**src/rtl/aes_keyexp_master.sv**
```systemverilog
// aes_keyexp_master: AES-128 key expansion engine acting as a data-memory bus master.
// Reads the cipher key, S-box and Rcon tables from memory and writes w[4]..w[4*ROUNDS+3]
// back in place. Optional read-back checking is compiled in with AES_KEYEXP_READBACK_EN.
module aes_keyexp_master #(
    parameter logic [31:0] KEY_BASE  = 32'd0,
    parameter logic [31:0] EXP_BASE  = 32'd4,
    parameter logic [31:0] RCON_BASE = 32'd114,
    parameter logic [31:0] SBOX_BASE = 32'd128,
    parameter int          ROUNDS    = 10
) (
    input  logic        clk,
    input  logic        reset,
    input  logic        start,
    output logic        busy,
    output logic        done,
    output logic        err,
    output logic        mem_re,
    output logic        mem_wr,
    output logic [31:0] mem_addr,
    output logic [31:0] mem_wdata,
    input  logic [31:0] mem_rdata
);

    typedef enum logic [2:0] {
        IDLE,
        LOAD,
        SUB,
        RCON,
        WRITE,
        VERIFY,
        DONE
    } state_t;

    localparam logic [5:0] LAST_I = 6'(4 * ROUNDS + 3);

    state_t      state;
    state_t      state_nxt;
    logic [31:0] win [4];
    logic [5:0]  i_cnt;
    logic [1:0]  byte_cnt;
    logic [31:0] temp;
    logic [31:0] word_val;
    logic [31:0] word_idx;
    logic [7:0]  sub_byte;
    logic [1:0]  rot_sel;
    logic [5:0]  rcon_idx;

`ifdef AES_KEYEXP_READBACK_EN
    logic [31:0] wr_last;
    logic        err_q;
    assign err = err_q;
`else
    assign err = 1'b0;
`endif

    // Word being produced: first word of a round uses the substituted temp, others chain win[3].
    assign word_val = win[0] ^ ((i_cnt[1:0] == 2'd0) ? temp : win[3]);
    assign rot_sel  = byte_cnt + 2'd1;
    assign rcon_idx = (i_cnt >> 2) - 6'd1;
    assign mem_addr = word_idx << 2;

    // RotWord byte selection from the newest window word; byte 0 is the most significant.
    always_comb begin
        sub_byte = 8'h00;
        case (rot_sel)
            2'd0: sub_byte = win[3][31:24];
            2'd1: sub_byte = win[3][23:16];
            2'd2: sub_byte = win[3][15:8];
            2'd3: sub_byte = win[3][7:0];
            default: sub_byte = 8'h00;
        endcase
    end

    // State register.
    always_ff @(posedge clk or negedge reset) begin
        if (!reset) begin
            state <= IDLE;
        end else begin
            state <= state_nxt;
        end
    end

    // Next-state and bus outputs, decoded purely from registered state.
    always_comb begin
        state_nxt = state;
        busy      = 1'b0;
        done      = 1'b0;
        mem_re    = 1'b0;
        mem_wr    = 1'b0;
        word_idx  = 32'd0;
        mem_wdata = 32'd0;
        case (state)
            IDLE: begin
                if (start) begin
                    state_nxt = LOAD;
                end
            end
            LOAD: begin
                busy     = 1'b1;
                mem_re   = 1'b1;
                word_idx = KEY_BASE + {30'd0, byte_cnt};
                if (byte_cnt == 2'd3) begin
                    state_nxt = SUB;
                end
            end
            SUB: begin
                busy     = 1'b1;
                mem_re   = 1'b1;
                word_idx = SBOX_BASE + {24'd0, sub_byte};
                if (byte_cnt == 2'd3) begin
                    state_nxt = RCON;
                end
            end
            RCON: begin
                busy      = 1'b1;
                mem_re    = 1'b1;
                word_idx  = RCON_BASE + {26'd0, rcon_idx};
                state_nxt = WRITE;
            end
            WRITE: begin
                busy      = 1'b1;
                mem_wr    = 1'b1;
                word_idx  = EXP_BASE + {26'd0, i_cnt} - 32'd4;
                mem_wdata = word_val;
`ifdef AES_KEYEXP_READBACK_EN
                state_nxt = VERIFY;
`else
                if (i_cnt == LAST_I) begin
                    state_nxt = DONE;
                end else if (i_cnt[1:0] == 2'd3) begin
                    state_nxt = SUB;
                end else begin
                    state_nxt = WRITE;
                end
`endif
            end
`ifdef AES_KEYEXP_READBACK_EN
            VERIFY: begin
                busy     = 1'b1;
                mem_re   = 1'b1;
                word_idx = EXP_BASE + {26'd0, i_cnt} - 32'd5;
                if (i_cnt == LAST_I + 6'd1) begin
                    state_nxt = DONE;
                end else if (i_cnt[1:0] == 2'd0) begin
                    state_nxt = SUB;
                end else begin
                    state_nxt = WRITE;
                end
            end
`endif
            DONE: begin
                done      = 1'b1;
                state_nxt = IDLE;
            end
            default: begin
                state_nxt = IDLE;
            end
        endcase
    end

    // Datapath: key window, counters, substitution temp and read-back error flag.
    always_ff @(posedge clk or negedge reset) begin
        if (!reset) begin
            win[0]   <= 32'd0;
            win[1]   <= 32'd0;
            win[2]   <= 32'd0;
            win[3]   <= 32'd0;
            i_cnt    <= 6'd0;
            byte_cnt <= 2'd0;
            temp     <= 32'd0;
`ifdef AES_KEYEXP_READBACK_EN
            wr_last  <= 32'd0;
            err_q    <= 1'b0;
`endif
        end else begin
            case (state)
                IDLE: begin
                    if (start) begin
                        byte_cnt <= 2'd0;
                        i_cnt    <= 6'd0;
`ifdef AES_KEYEXP_READBACK_EN
                        err_q    <= 1'b0;
`endif
                    end
                end
                LOAD: begin
                    win[0]   <= win[1];
                    win[1]   <= win[2];
                    win[2]   <= win[3];
                    win[3]   <= mem_rdata;
                    byte_cnt <= byte_cnt + 2'd1;
                    if (byte_cnt == 2'd3) begin
                        i_cnt <= 6'd4;
                    end
                end
                SUB: begin
                    case (byte_cnt)
                        2'd0: temp[31:24] <= mem_rdata[7:0];
                        2'd1: temp[23:16] <= mem_rdata[7:0];
                        2'd2: temp[15:8]  <= mem_rdata[7:0];
                        2'd3: temp[7:0]   <= mem_rdata[7:0];
                        default: ;
                    endcase
                    byte_cnt <= byte_cnt + 2'd1;
                end
                RCON: begin
                    temp <= temp ^ {mem_rdata[7:0], 24'h000000};
                end
                WRITE: begin
                    win[0] <= win[1];
                    win[1] <= win[2];
                    win[2] <= win[3];
                    win[3] <= word_val;
                    i_cnt  <= i_cnt + 6'd1;
`ifdef AES_KEYEXP_READBACK_EN
                    wr_last <= word_val;
`endif
                end
`ifdef AES_KEYEXP_READBACK_EN
                VERIFY: begin
                    if (mem_rdata != wr_last) begin
                        err_q <= 1'b1;
                    end
                end
`endif
                default: ;
            endcase
        end
    end

endmodule

```
**config.mk**
```make
export PLATFORM = ihp-sg13g2
export DESIGN_NAME = aes_keyexp_master
export DESIGN_NICKNAME = d
export VERILOG_FILES = /design/src/rtl/aes_keyexp_master.sv
export SDC_FILE = /design/constraint.sdc
export NUM_CORES = 1
export LEC_CHECK = 0
export BUFFER_PORTS_ARGS = -buffer_cell sg13g2_buf_1
export CAP_MARGIN = 0
export CORE_ASPECT_RATIO = 1.4
export CORE_MARGIN = 20
export CORE_UTILIZATION = 26
export DETAILED_ROUTE_END_ITERATION = 10
export PLACE_DENSITY = 0.41
export SLEW_MARGIN = 5
export SYNTH_ARGS = -nofsm -noshare
export SYNTH_HDL_FRONTEND = slang
export SYNTH_SLANG_ARGS = --single-unit
```
**constraint.sdc**
```tcl
create_clock -name clk -period 1.6 [get_ports clk]
set_clock_uncertainty 0.1 [all_clocks]
set_input_delay 0.16 -clock clk [delete_from_list [all_inputs] [get_ports clk]]
set_output_delay 0.16 -clock clk [all_outputs]
set_load 0.01 [all_outputs]
```
Yosys cells after proc, flatten, opt, wreduce, memory -nomap -nowiden --
Index checks and enable logic that the tools add are counted.
Cells by class: add/sub/neg operators 7, equal/unequal tests 19, mux-type cells 25, bitwise operators 2, reduce and logical (&&, ||, !) cells 18
Operators by type and width (number):
- $pmux 128 s2 | 1
- $pmux 30 s4 | 1
- $mux 32 | 2
- $pmux 32 s2 | 1
- $xor 32x32->32 | 2
- $mux 8 | 4
- $pmux 8 s4 | 1
- $pmux 6 s3 | 1
- $mux 3 | 5
- $pmux 3 s5 | 1
- $mux 6 | 2
- $eq 2x2->1 const B | 5
- $reduce_and 2->1 | 5
- $add 8x8->9 const A | 1
- $add 7x6->8 const A | 1
- $sub 7x3->8 const B | 1
- $add 3x6->7 const A | 1
- $add 6x1->6 const B | 1
- $eq 3x2->1 const B | 2
- $eq 3x3->1 const B | 2
- $eq 6x6->1 const B | 1
- $logic_not 2->1 | 3
- $ne 2x1->1 const B | 3
- $ne 2x2->1 const B | 3
- 14 further kinds | 21
Word-level totals: register bits after elaboration 171, output and inout port bits 69, logic and storage cells 82

Logic depth before layout (Yosys ltp) --
Gate-level depths: netlist of run 1.
depth after elaboration 5, mapped depth 7, gate-level depth less buffers 5

Worst setup path after synthesis of run 1 --
Ideal clock, no wire load.
path kind reg2out, start point register i_cnt[1], end point output port mem_wdata[9], arrival 0.893 ns, required time 1.340 ns, setup slack 0.447 ns, cell stages (with the launch flop) 7, cells stage by stage dfrbpq_1 buf_8 nor2_2 buf_8 mux2_1 xnor2_1 nor2_1
On the way: word-level cells in the longest chain between the ends 4
Ends and longest elaborated chain:
- start: declaration | RTL line 39 | logic [5:0] i_cnt;
- start signal: assignment | RTL line 214 | i_cnt <= i_cnt + 6'd1;
- $logic_not 2->1 | RTL line 57 | assign word_val = win[0] ^ ((i_cnt[1:0] == 2'd0) ? temp : win[3]);
- $mux 32 | RTL line 57
- $xor 32x32->32 | RTL line 57
- $mux 32 | RTL line 92 | case (state)
- end: declaration | RTL line 20 | output logic [31:0] mem_wdata,
Every way passes these cells.

Worst setup path after layout of run 1 --
start point register i_cnt[1], end point output port mem_wdata[3]
Same word-level chain as after synthesis.

==> flow_summary.yaml, run 1 <==
floorplanning:
  die_x_um: 250
  io_pins: 104
  n_tap_cell: 0
  rows: 77
  dieArea_um2: 83700
  fp.coreArea_um2: 61100
  fp.dieH_um: 334
  start_util_pct: 26.4
final_layout:
  final_common_cell: "mux2_1"
  antenna_cells: 0
  fill_cells: 3947
  nets: 1024
  seq_area_um2: 8390
  multi_input_area_um2: 6420
  area_growth_pct: 22.2
  drive_gt1_share_pct: 15.2
  layout_common_cells: "mux2_1, dfrbpq_1, buf_1"
  layout.cells.non_filler: 998
route:
  wirelength_um: 36300
  via_per_inst: 6.20
  avgRoutedWirePerCell_um: 36.3
  drc: 0
  vias: 6191
  ant_nets: 0
  drtPass1Iterations: 4
  drt_iter0_drc: 250
hold_path:
  hold_path_class: "primary input to register"
  worstHoldStart: "mem_rdata[30]"
clock_tree:
  tritoncts: "done"
  numClockSinks: 171
  clkLatencyLatePin_ns: 0.30
  htreeDepth: 5
  clock_path_buffers: 3
  cts_buffers: 49
  clock-root-buffer: "buf_16"
  clkTransAtPathRegs_ns: 0.02
sta:
  drv_slew: 0
  tns_ns: 0
  rsz0062_at_grt: "true"
  tightest_slew_ns: 0.296
  drv_fanout: 1
  max_slew_margin_pct: 88.2
  fin_crit_ns: 1.58
  timing.fmax_mhz: 633
  setup_viol: 0
  setup_ws_ns: 0.0193
  fin_crit_sh_pct: 98.8
  hold_viol: 0
critical_path:
  r2r-start: "i_cnt[1]$_DFFE_PN0P_"
  worstPathArrival_ns: 1.32
  worstSetupStartpoint: "i_cnt[1]$_DFFE_PN0P_"
  required_ns: 1.34
  end_kind: "output port"
  cp-start-kind: "register"
  cp_max_fo: 8
  path_class: "register to output port"
status:
  outcome: "complete, but fails checks"
  violations: "max-fanout violations"
logic_synthesis:
  yosysSeqAreaShare_pct: 52.0
  yosys_warnings: 1
  synth_area_um2: 16100
  syn_avg_cell_area_um2: 21.1
  syn_inst: 763
  synth-seq-cells: 171
  synthDistinctLibCells: 36
grt:
  grtUsageTotal_pct: 5.82
  grt_overflow_total: 0
  grt_pass1_wl_um: 53000
  antenna_found_initial: 0
  first_global_vias: 6789
  grt_start_max_net_pins: 17
placement:
  dp_slack_ns: 0.181
  portBuffers: 79
  dp_hpwl_um: 27900
  gp_congestion: 0.498
  placedCellCount: 898
power_and_ir_drop:
  p_leak_nw: 2730
  irDropWorstVdd_v: 0.0135
  p_per_area_nw_per_um2: 1180
  power_w: 0.0233
run:
  max_cap_violations: 0
## synthesized netlist by cell type (all sizes together)
master / n / area, um2
dfrbpq: 171 / 8380
nand2b: 6 / 65.3
a22oi: 4 / 43.4
nor3: 9 / 81.6
nor2b: 6 / 58.1
tielo: 1 / 7.26
nand4: 2 / 21.8
nor2: 45 / 337
xnor2: 35 / 508
nand2: 27 / 196
and4: 2 / 29.0
nand3b: 3 / 38.1
nand3: 14 / 127
a221oi: 1 / 14.5
xor2: 9 / 131
o21ai: 74 / 671
a21oi: 17 / 165
or2: 4 / 36.3
and3: 2 / 25.4
mux4: 7 / 267
buf: 80 / 1120
inv: 40 / 220
mux2: 186 / 3370
or3: 2 / 25.4
or4: 2 / 29.0
and2: 13 / 118
a21o: 1 / 12.7
## cell type report
class                           instances  area share, %
Timing Repair Buffer                  232           11.1
Multi-Input combinational cell        471           32.6
Sequential cell                       171           42.7
Inverter                               40           1.13
Clock buffer                           49           11.3
Clock inverter                         11          0.304
Tie cell                               24          0.886
## repair_timing
action                                  in CTS  in global routing
hold buffers                                 6                  0
pin swaps                                   14                 29
endpoints found under the setup margin      38                 44
cloned                                       0                  0
resized for setup                           31                 38
setup buffers                               19                 15
hold endpoints to repair                     6                  0
## metrics by stage
step | utilization, % | instance area (um2) | hold slack (ns)
after floorplan | - | 16300 | 0.157
final | 32.2 | 19700 | 0.0273
after CTS | 31.8 | 19400 | 0.000114
after detailed placement | 27.5 | 16800 | 0.195
after global placement | 27.5 | 16800 | 0.193
after global routing | 32.2 | 19700 | 0.0120
## cell families after synthesis
group           share of synthesized area [%]
buf+inv                                  8.30
mux                                      22.6
xor+xnor                                 3.97
simple gates                             7.38
compound gates                           5.64
other cells                            0.0451
flops                                    52.0
## critical path: stages (launching register included)
cell and delay [ns]:
dfrbpq_2 0.18, nor2_2 0.09, buf_8 0.11, buf_16 0.08, mux2_1 0.16, xnor2_1 0.12, buf_4 0.14, nor2_2 0.04
buf_2 0.09
## path summary, 6_finish.rpt
kind	end	slack, ns	cells past startpoint
worst max-delay path	mem_wdata[3]	0.02	8
worst min-delay path	win[30]$_DFFE_PN0P_	0.03	4
max in group asynchronous	win[13]$_DFFE_PN0P_	0.87	4
worst min register to register	temp[29]$_DFFE_PN0P_	0.20	2
worst max register to register	win[3]$_DFFE_PN0P_	0.06	13
min in group asynchronous	win[54]$_DFFE_PN0P_	0.07	2
## metal layers
metal / GRT usage (%) / wire length, um / vias up
Metal1: - / - / 3181
Metal4: 0 / 481 / 2
Metal5: 0 / 7 / -
Metal2: 14.9 / 20300 / 2949
Metal3: 8.95 / 15500 / 59
## registers in the layout, indices dropped and copies added, names as in the netlist
signal / cells
win: 128
temp: 32
i_cnt: 6
state: 3
byte_cnt: 2
## power breakdown
part           switching [W]  internal [W]
clock network        0.00169       0.00445
logic                0.00303       0.00426
registers            0.00108       0.00877
No activity file was read; power rests on OpenSTA's default activity.
==> run 2, diff against run 1 <==
--- a/config.mk
+++ b/config.mk
@@ -7,7 +7,7 @@
 export LEC_CHECK = 0
 export BUFFER_PORTS_ARGS = -buffer_cell sg13g2_buf_1
 export CAP_MARGIN = 0
-export CORE_ASPECT_RATIO = 1.4
+export CORE_ASPECT_RATIO = 1.1
 export CORE_MARGIN = 20
 export CORE_UTILIZATION = 26
 export DETAILED_ROUTE_END_ITERATION = 10
==> constraint.sdc (replaced) <==
create_clock -name clk -period 1.9 [get_ports clk]
set_clock_uncertainty 0.1 [all_clocks]
set_input_delay 0.19 -clock clk [delete_from_list [all_inputs] [get_ports clk]]
set_output_delay 0.19 -clock clk [all_outputs]
set_load 0.01 [all_outputs]
==> flow_summary.yaml, run 2 (synthesized netlist as in run 1, its figures left out) <==
status:
  outcome: "complete, but fails checks"
  violations: "max-fanout violations"
clock_tree:
  tritoncts: "done"
  clkLatencyLatePin_ns: 0.38
  clock_path_buffers: 3
  htreeDepth: 5
  clkTransAtPathRegs_ns: 0.03
  clock-root-buffer: "buf_8"
  numClockSinks: 171
  cts_buffers: 49
power_and_ir_drop:
  p_sw_share_pct: 25.9
  p_per_area_nw_per_um2: 929
  power.internal_w: 0.0129
  irDropWorstVdd_v: 0.0165
  switchingPower_w: 0.00453
  p_leak_nw: 2750
  p_seq_share_pct: 47.7
  p_comb_share_pct: 31.0
  power.share.clock_pct: 21.3
route:
  ant_nets: 0
  wirelength_um: 36200
  drc: 0
  vias: 6079
  drt_iter0_drc: 213
  via_per_inst: 6.13
  avgRoutedWirePerCell_um: 36.5
  drtPass1Iterations: 4
sta:
  drv_slew: 0
  tightest_slew_ns: 0.427
  max_slew_margin_pct: 83.0
  fin_crit_ns: 1.75
  timing.fmax_mhz: 572
  hold_viol: 0
  fin_crit_sh_pct: 92.1
  rsz0062_at_grt: "false"
  tns_ns: 0
  setup_viol: 0
  drv_fanout: 1
  setup_ws_ns: 0.150
final_layout:
  layout_common_cells: "mux2_1, dfrbpq_1, buf_1"
  design_area_um2: 18800
  area_growth_pct: 16.9
  layout.cells.non_filler: 992
  nets: 1018
  drive_gt1_share_pct: 9.88
  largest_reg_flops: 128
  final_common_cell: "mux2_1"
  antenna_cells: 0
  fill_cells: 3979
  top_register: "win"
  reg.largest.list: "win x128, temp x32, i_cnt x6"
grt:
  grt_overflow_total: 0
  grt_start_max_net_pins: 17
  grtUsageTotal_pct: 5.77
  antenna_found_initial: 0
  grt_pass1_wl_um: 53100
  first_global_vias: 6836
critical_path:
  cp-start-kind: "register"
  cp_max_fo: 8
  required_ns: 1.61
  end_kind: "output port"
  ff2ff_setup_slack_ns: 0.40
  reg2reg_to: "win[42]$_DFFE_PN0P_"
  reg2reg_depth: 6
  r2r-start: "state[2]$_DFFE_PN0P_"
  path_class: "register to output port"
  worstPathArrival_ns: 1.46
floorplanning:
  start_util_pct: 26.5
  fp.dieH_um: 301
  fp.coreArea_um2: 60800
  dieArea_um2: 83400
  io_pins: 104
  n_tap_cell: 0
  die_x_um: 277
  rows: 68
placement:
  placed_area_um2: 16600
  dp_hpwl_um: 27900
  gp_congestion: 0.498
  portBuffers: 79
  placedCellCount: 896
  dp_slack_ns: 0.286
hold_path:
  worstHoldStart: "mem_rdata[13]"
  hold_path_class: "primary input to register"
  hold-path-endpoint: "win[13]$_DFFE_PN0P_"
  holdPathStages: 4
run:
  max_cap_violations: 0
## run 2: area by class of cell
cell class / instances / area (um2) / share of cell area, %
clock buffers: 49 / 1500 / 8.00
clock inverters: 11 / 59.9 / 0.318
inverters: 40 / 220 / 1.17
multi-input cells: 471 / 6380 / 33.9
flip-flops and latches: 171 / 8380 / 44.5
tie cells: 24 / 174 / 0.926
repair buffers: 226 / 2090 / 11.1
## run 2: per-layer routing
metal   global-route usage (%)  share of wire [%]  routed length [um]  vias to the layer above
Metal5                       0                  0                   0                        -
Metal4                       0                1.4                 496                        0
Metal3                    9.20                 44               16000                       57
Metal2                    14.4                 55               19800                     2871
Metal1                       -                  -                   -                     3151
## run 2: worst max-delay path, stage by stage (launching register included)
cell and delay [ns]:
dfrbpq_1 0.26, nor2b_2 0.20, nand2_2 0.08, buf_4 0.10
buf_4 0.12, buf_2 0.13, nor2_1 0.08, buf_1 0.11
## run 2: how the worst max path moves through the flow
stage / startpoint / endpoint
2_1_floorplan: i_cnt[1]$_DFFE_PN0P_ / mem_wdata[9]
3_3_place_gp: state[0]$_DFFE_PN0P_ / mem_wdata[23]
3_5_place_dp: state[0]$_DFFE_PN0P_ / mem_wdata[30]
4_1_cts: state[0]$_DFFE_PN0P_ / mem_wdata[30]
5_1_grt: state[0]$_DFFE_PN0P_ / mem_addr[4]
6_report: state[2]$_DFFE_PN0P_ / mem_wdata[5]
## run 2: repair_timing
item,4_1_cts,5_1_grt
hold endpoints to repair,30,0
resized for setup,2,9
setup buffers,6,0
endpoints found under the setup margin,35,28
pin swaps,1,1
hold buffers,30,0
gates cloned,0,0
## run 2: per-stage QoR
step                power [W]  utilization [%]  hold WS [ns]
floorplan              0.0127                -         0.181
global placement       0.0138             27.4         0.193
detailed placement     0.0137             27.4         0.196
CTS                    0.0176             30.9       0.00139
global route           0.0184             30.9       0.00385
finish                 0.0175             30.9       0.00877
## run 2: power groups by stage
stage	Combinational [W]	Sequential (W)	Clock, W
final	0.00541	0.00834	0.00373
after global routing	0.00592	0.00853	0.00394
after CTS	0.00546	0.00838	0.00379
after detailed placement	0.00533	0.00842	0
after global placement	0.00537	0.00842	0
after floorplan	0.00479	0.00787	0
==> run 3, diff against run 2 <==
==> constraint.sdc (replaced) <==
create_clock -name clk -period 1.9 [get_ports clk]
set_clock_uncertainty 0.1 [all_clocks]
set_input_delay 0 -clock clk [delete_from_list [all_inputs] [get_ports clk]]
set_output_delay 0 -clock clk [all_outputs]
set_load 0.01 [all_outputs]
==> flow_summary.yaml, run 3 (synthesized netlist as in run 1, its figures left out) <==
critical_path:
  slowest_delay_ns: 0.26
  path_class: "register to output port"
  worstPathArrival_ns: 1.58
  required_ns: 1.80
  cp_num_buf_inv: 4
  end_kind: "output port"
  critPathSlowestCell: "dfrbpq_1"
  path_cells: "buf_2 -> nor2b_2 -> nand2_1 -> buf_4 -> inv_2 -> o21ai_1 -> nand3_1 -> buf_1"
  cp_max_fo: 8
  cp-start-kind: "register"
  cp_top_family: "buffers and inverters"
route:
  drt_iter0_drc: 222
  wirelength_um: 35500
  vias: 5971
  avgRoutedWirePerCell_um: 36.0
  ant_nets: 0
  drtPass1Iterations: 4
  via_per_inst: 6.06
  drc: 0
final_layout:
  nets: 1012
  reg.largest.list: "win x128, temp x32, i_cnt x6"
  layout.cells.non_filler: 986
  top_register: "win"
  largest_reg_flops: 128
  antenna_cells: 0
  layout_common_cells: "mux2_1, dfrbpq_1, buf_1"
  area_growth_pct: 16.3
  drive_gt1_share_pct: 8.42
  final_common_cell: "mux2_1"
  design_area_um2: 18700
power_and_ir_drop:
  irDropWorstVdd_v: 0.00932
  p_per_area_nw_per_um2: 928
  power_w: 0.0174
  power.share.clock_pct: 21.6
  p_sw_share_pct: 25.5
  p_seq_share_pct: 47.4
  p_comb_share_pct: 31.0
  switchingPower_w: 0.00444
  p_leak_nw: 2750
  power.internal_w: 0.0129
sta:
  drv_fanout: 1
  tns_ns: 0
  fin_crit_sh_pct: 88.4
  hold_viol: 0
  rsz0062_at_grt: "false"
  max_slew_margin_pct: 77.8
  timing.fmax_mhz: 595
  setup_viol: 0
  fin_crit_ns: 1.68
  setup_ws_ns: 0.220
  tightest_slew_ns: 0.555
  drv_slew: 0
grt:
  grt_pass1_wl_um: 52300
  grt_start_max_net_pins: 17
  grt_overflow_total: 0
  grtUsageTotal_pct: 5.69
  antenna_found_initial: 0
  first_global_vias: 6723
placement:
  placed_area_um2: 16600
  dp_hpwl_um: 27500
  gp_congestion: 0.501
  dp_slack_ns: 0.369
  portBuffers: 79
  placedCellCount: 890
hold_path:
  hold_path_class: "primary input to asynchronous set/reset pin"
floorplanning:
  io_pins: 104
  fp.dieH_um: 301
  n_tap_cell: 0
  start_util_pct: 26.5
  dieArea_um2: 83400
  rows: 68
  die_x_um: 277
  fp.coreArea_um2: 60800
clock_tree:
  clock_path_buffers: 3
  cts_buffers: 49
  clkTransAtPathRegs_ns: 0.03
  tritoncts: "done"
  clock-root-buffer: "buf_8"
  htreeDepth: 5
  numClockSinks: 171
  clkLatencyLatePin_ns: 0.38
status:
  outcome: "complete, but fails checks"
  violations: "max-fanout violations"
run:
  max_cap_violations: 0
run 3: layout make-up:
type	instances	area, um2
Fill cell	3973	42100
Sequential cell	171	8380
Multi-Input combinational cell	471	6380
Timing Repair Buffer	220	2010
Clock buffer	49	1500
Inverter	40	220
Tie cell	24	174
Clock inverter	11	59.9
run 3: repair_timing:
action | CTS | global route
hold endpoints to repair | 68 | 0
setup buffers | 3 | 0
setup endpoints to repair | 14 | 13
gates resized for setup | 0 | 4
hold buffers | 33 | 0
pin swaps | 1 | 0
run 3: layer usage:
layer   vias up  routed length [um]  global-route usage [%]  part of all wire (%)
Metal1     3145                   -                       -                     -
Metal3       32               16100                    9.27                    45
Metal5        -                   0                       0                     0
Metal4        0                 290                       0                  0.82
Metal2     2794               19200                    14.0                    54
run 3: final timing paths:
check	end	depth (start not counted)	slack, ns	startpoint
setup / recovery	mem_addr[4]	8	0.22	state[0]$_DFFE_PN0P_
hold / removal	win[73]$_DFFE_PN0P_	2	0.02	reset
setup reg to reg	win[26]$_DFFE_PN0P_	8	0.35	state[2]$_DFFE_PN0P_
hold reg to reg	win[82]$_DFFE_PN0P_	1	0.20	win[50]$_DFFE_PN0P_
max in group asynchronous	win[26]$_DFFE_PN0P_	4	1.20	reset
min in group clk	win[14]$_DFFE_PN0P_	5	0.15	mem_rdata[14]
run 3: stage by stage:
stage	utilization [%]	hold slack (ns)
after floorplan	-	-0.00299
after global placement	27.2	0.165
after detailed placement	27.2	0.157
after CTS	30.8	0.0255
after global routing	30.8	0.0364
final	30.8	0.0151
run 3: power by group through the flow:
stage / combinational (W) / clock, W / sequential (W)
after CTS: 0.00549 / 0.00379 / 0.00829
after detailed placement: 0.00537 / 0 / 0.00833
after floorplan: 0.00479 / 0 / 0.00787
after global placement: 0.00540 / 0 / 0.00832
after global routing: 0.00594 / 0.00394 / 0.00843
final: 0.00539 / 0.00375 / 0.00823
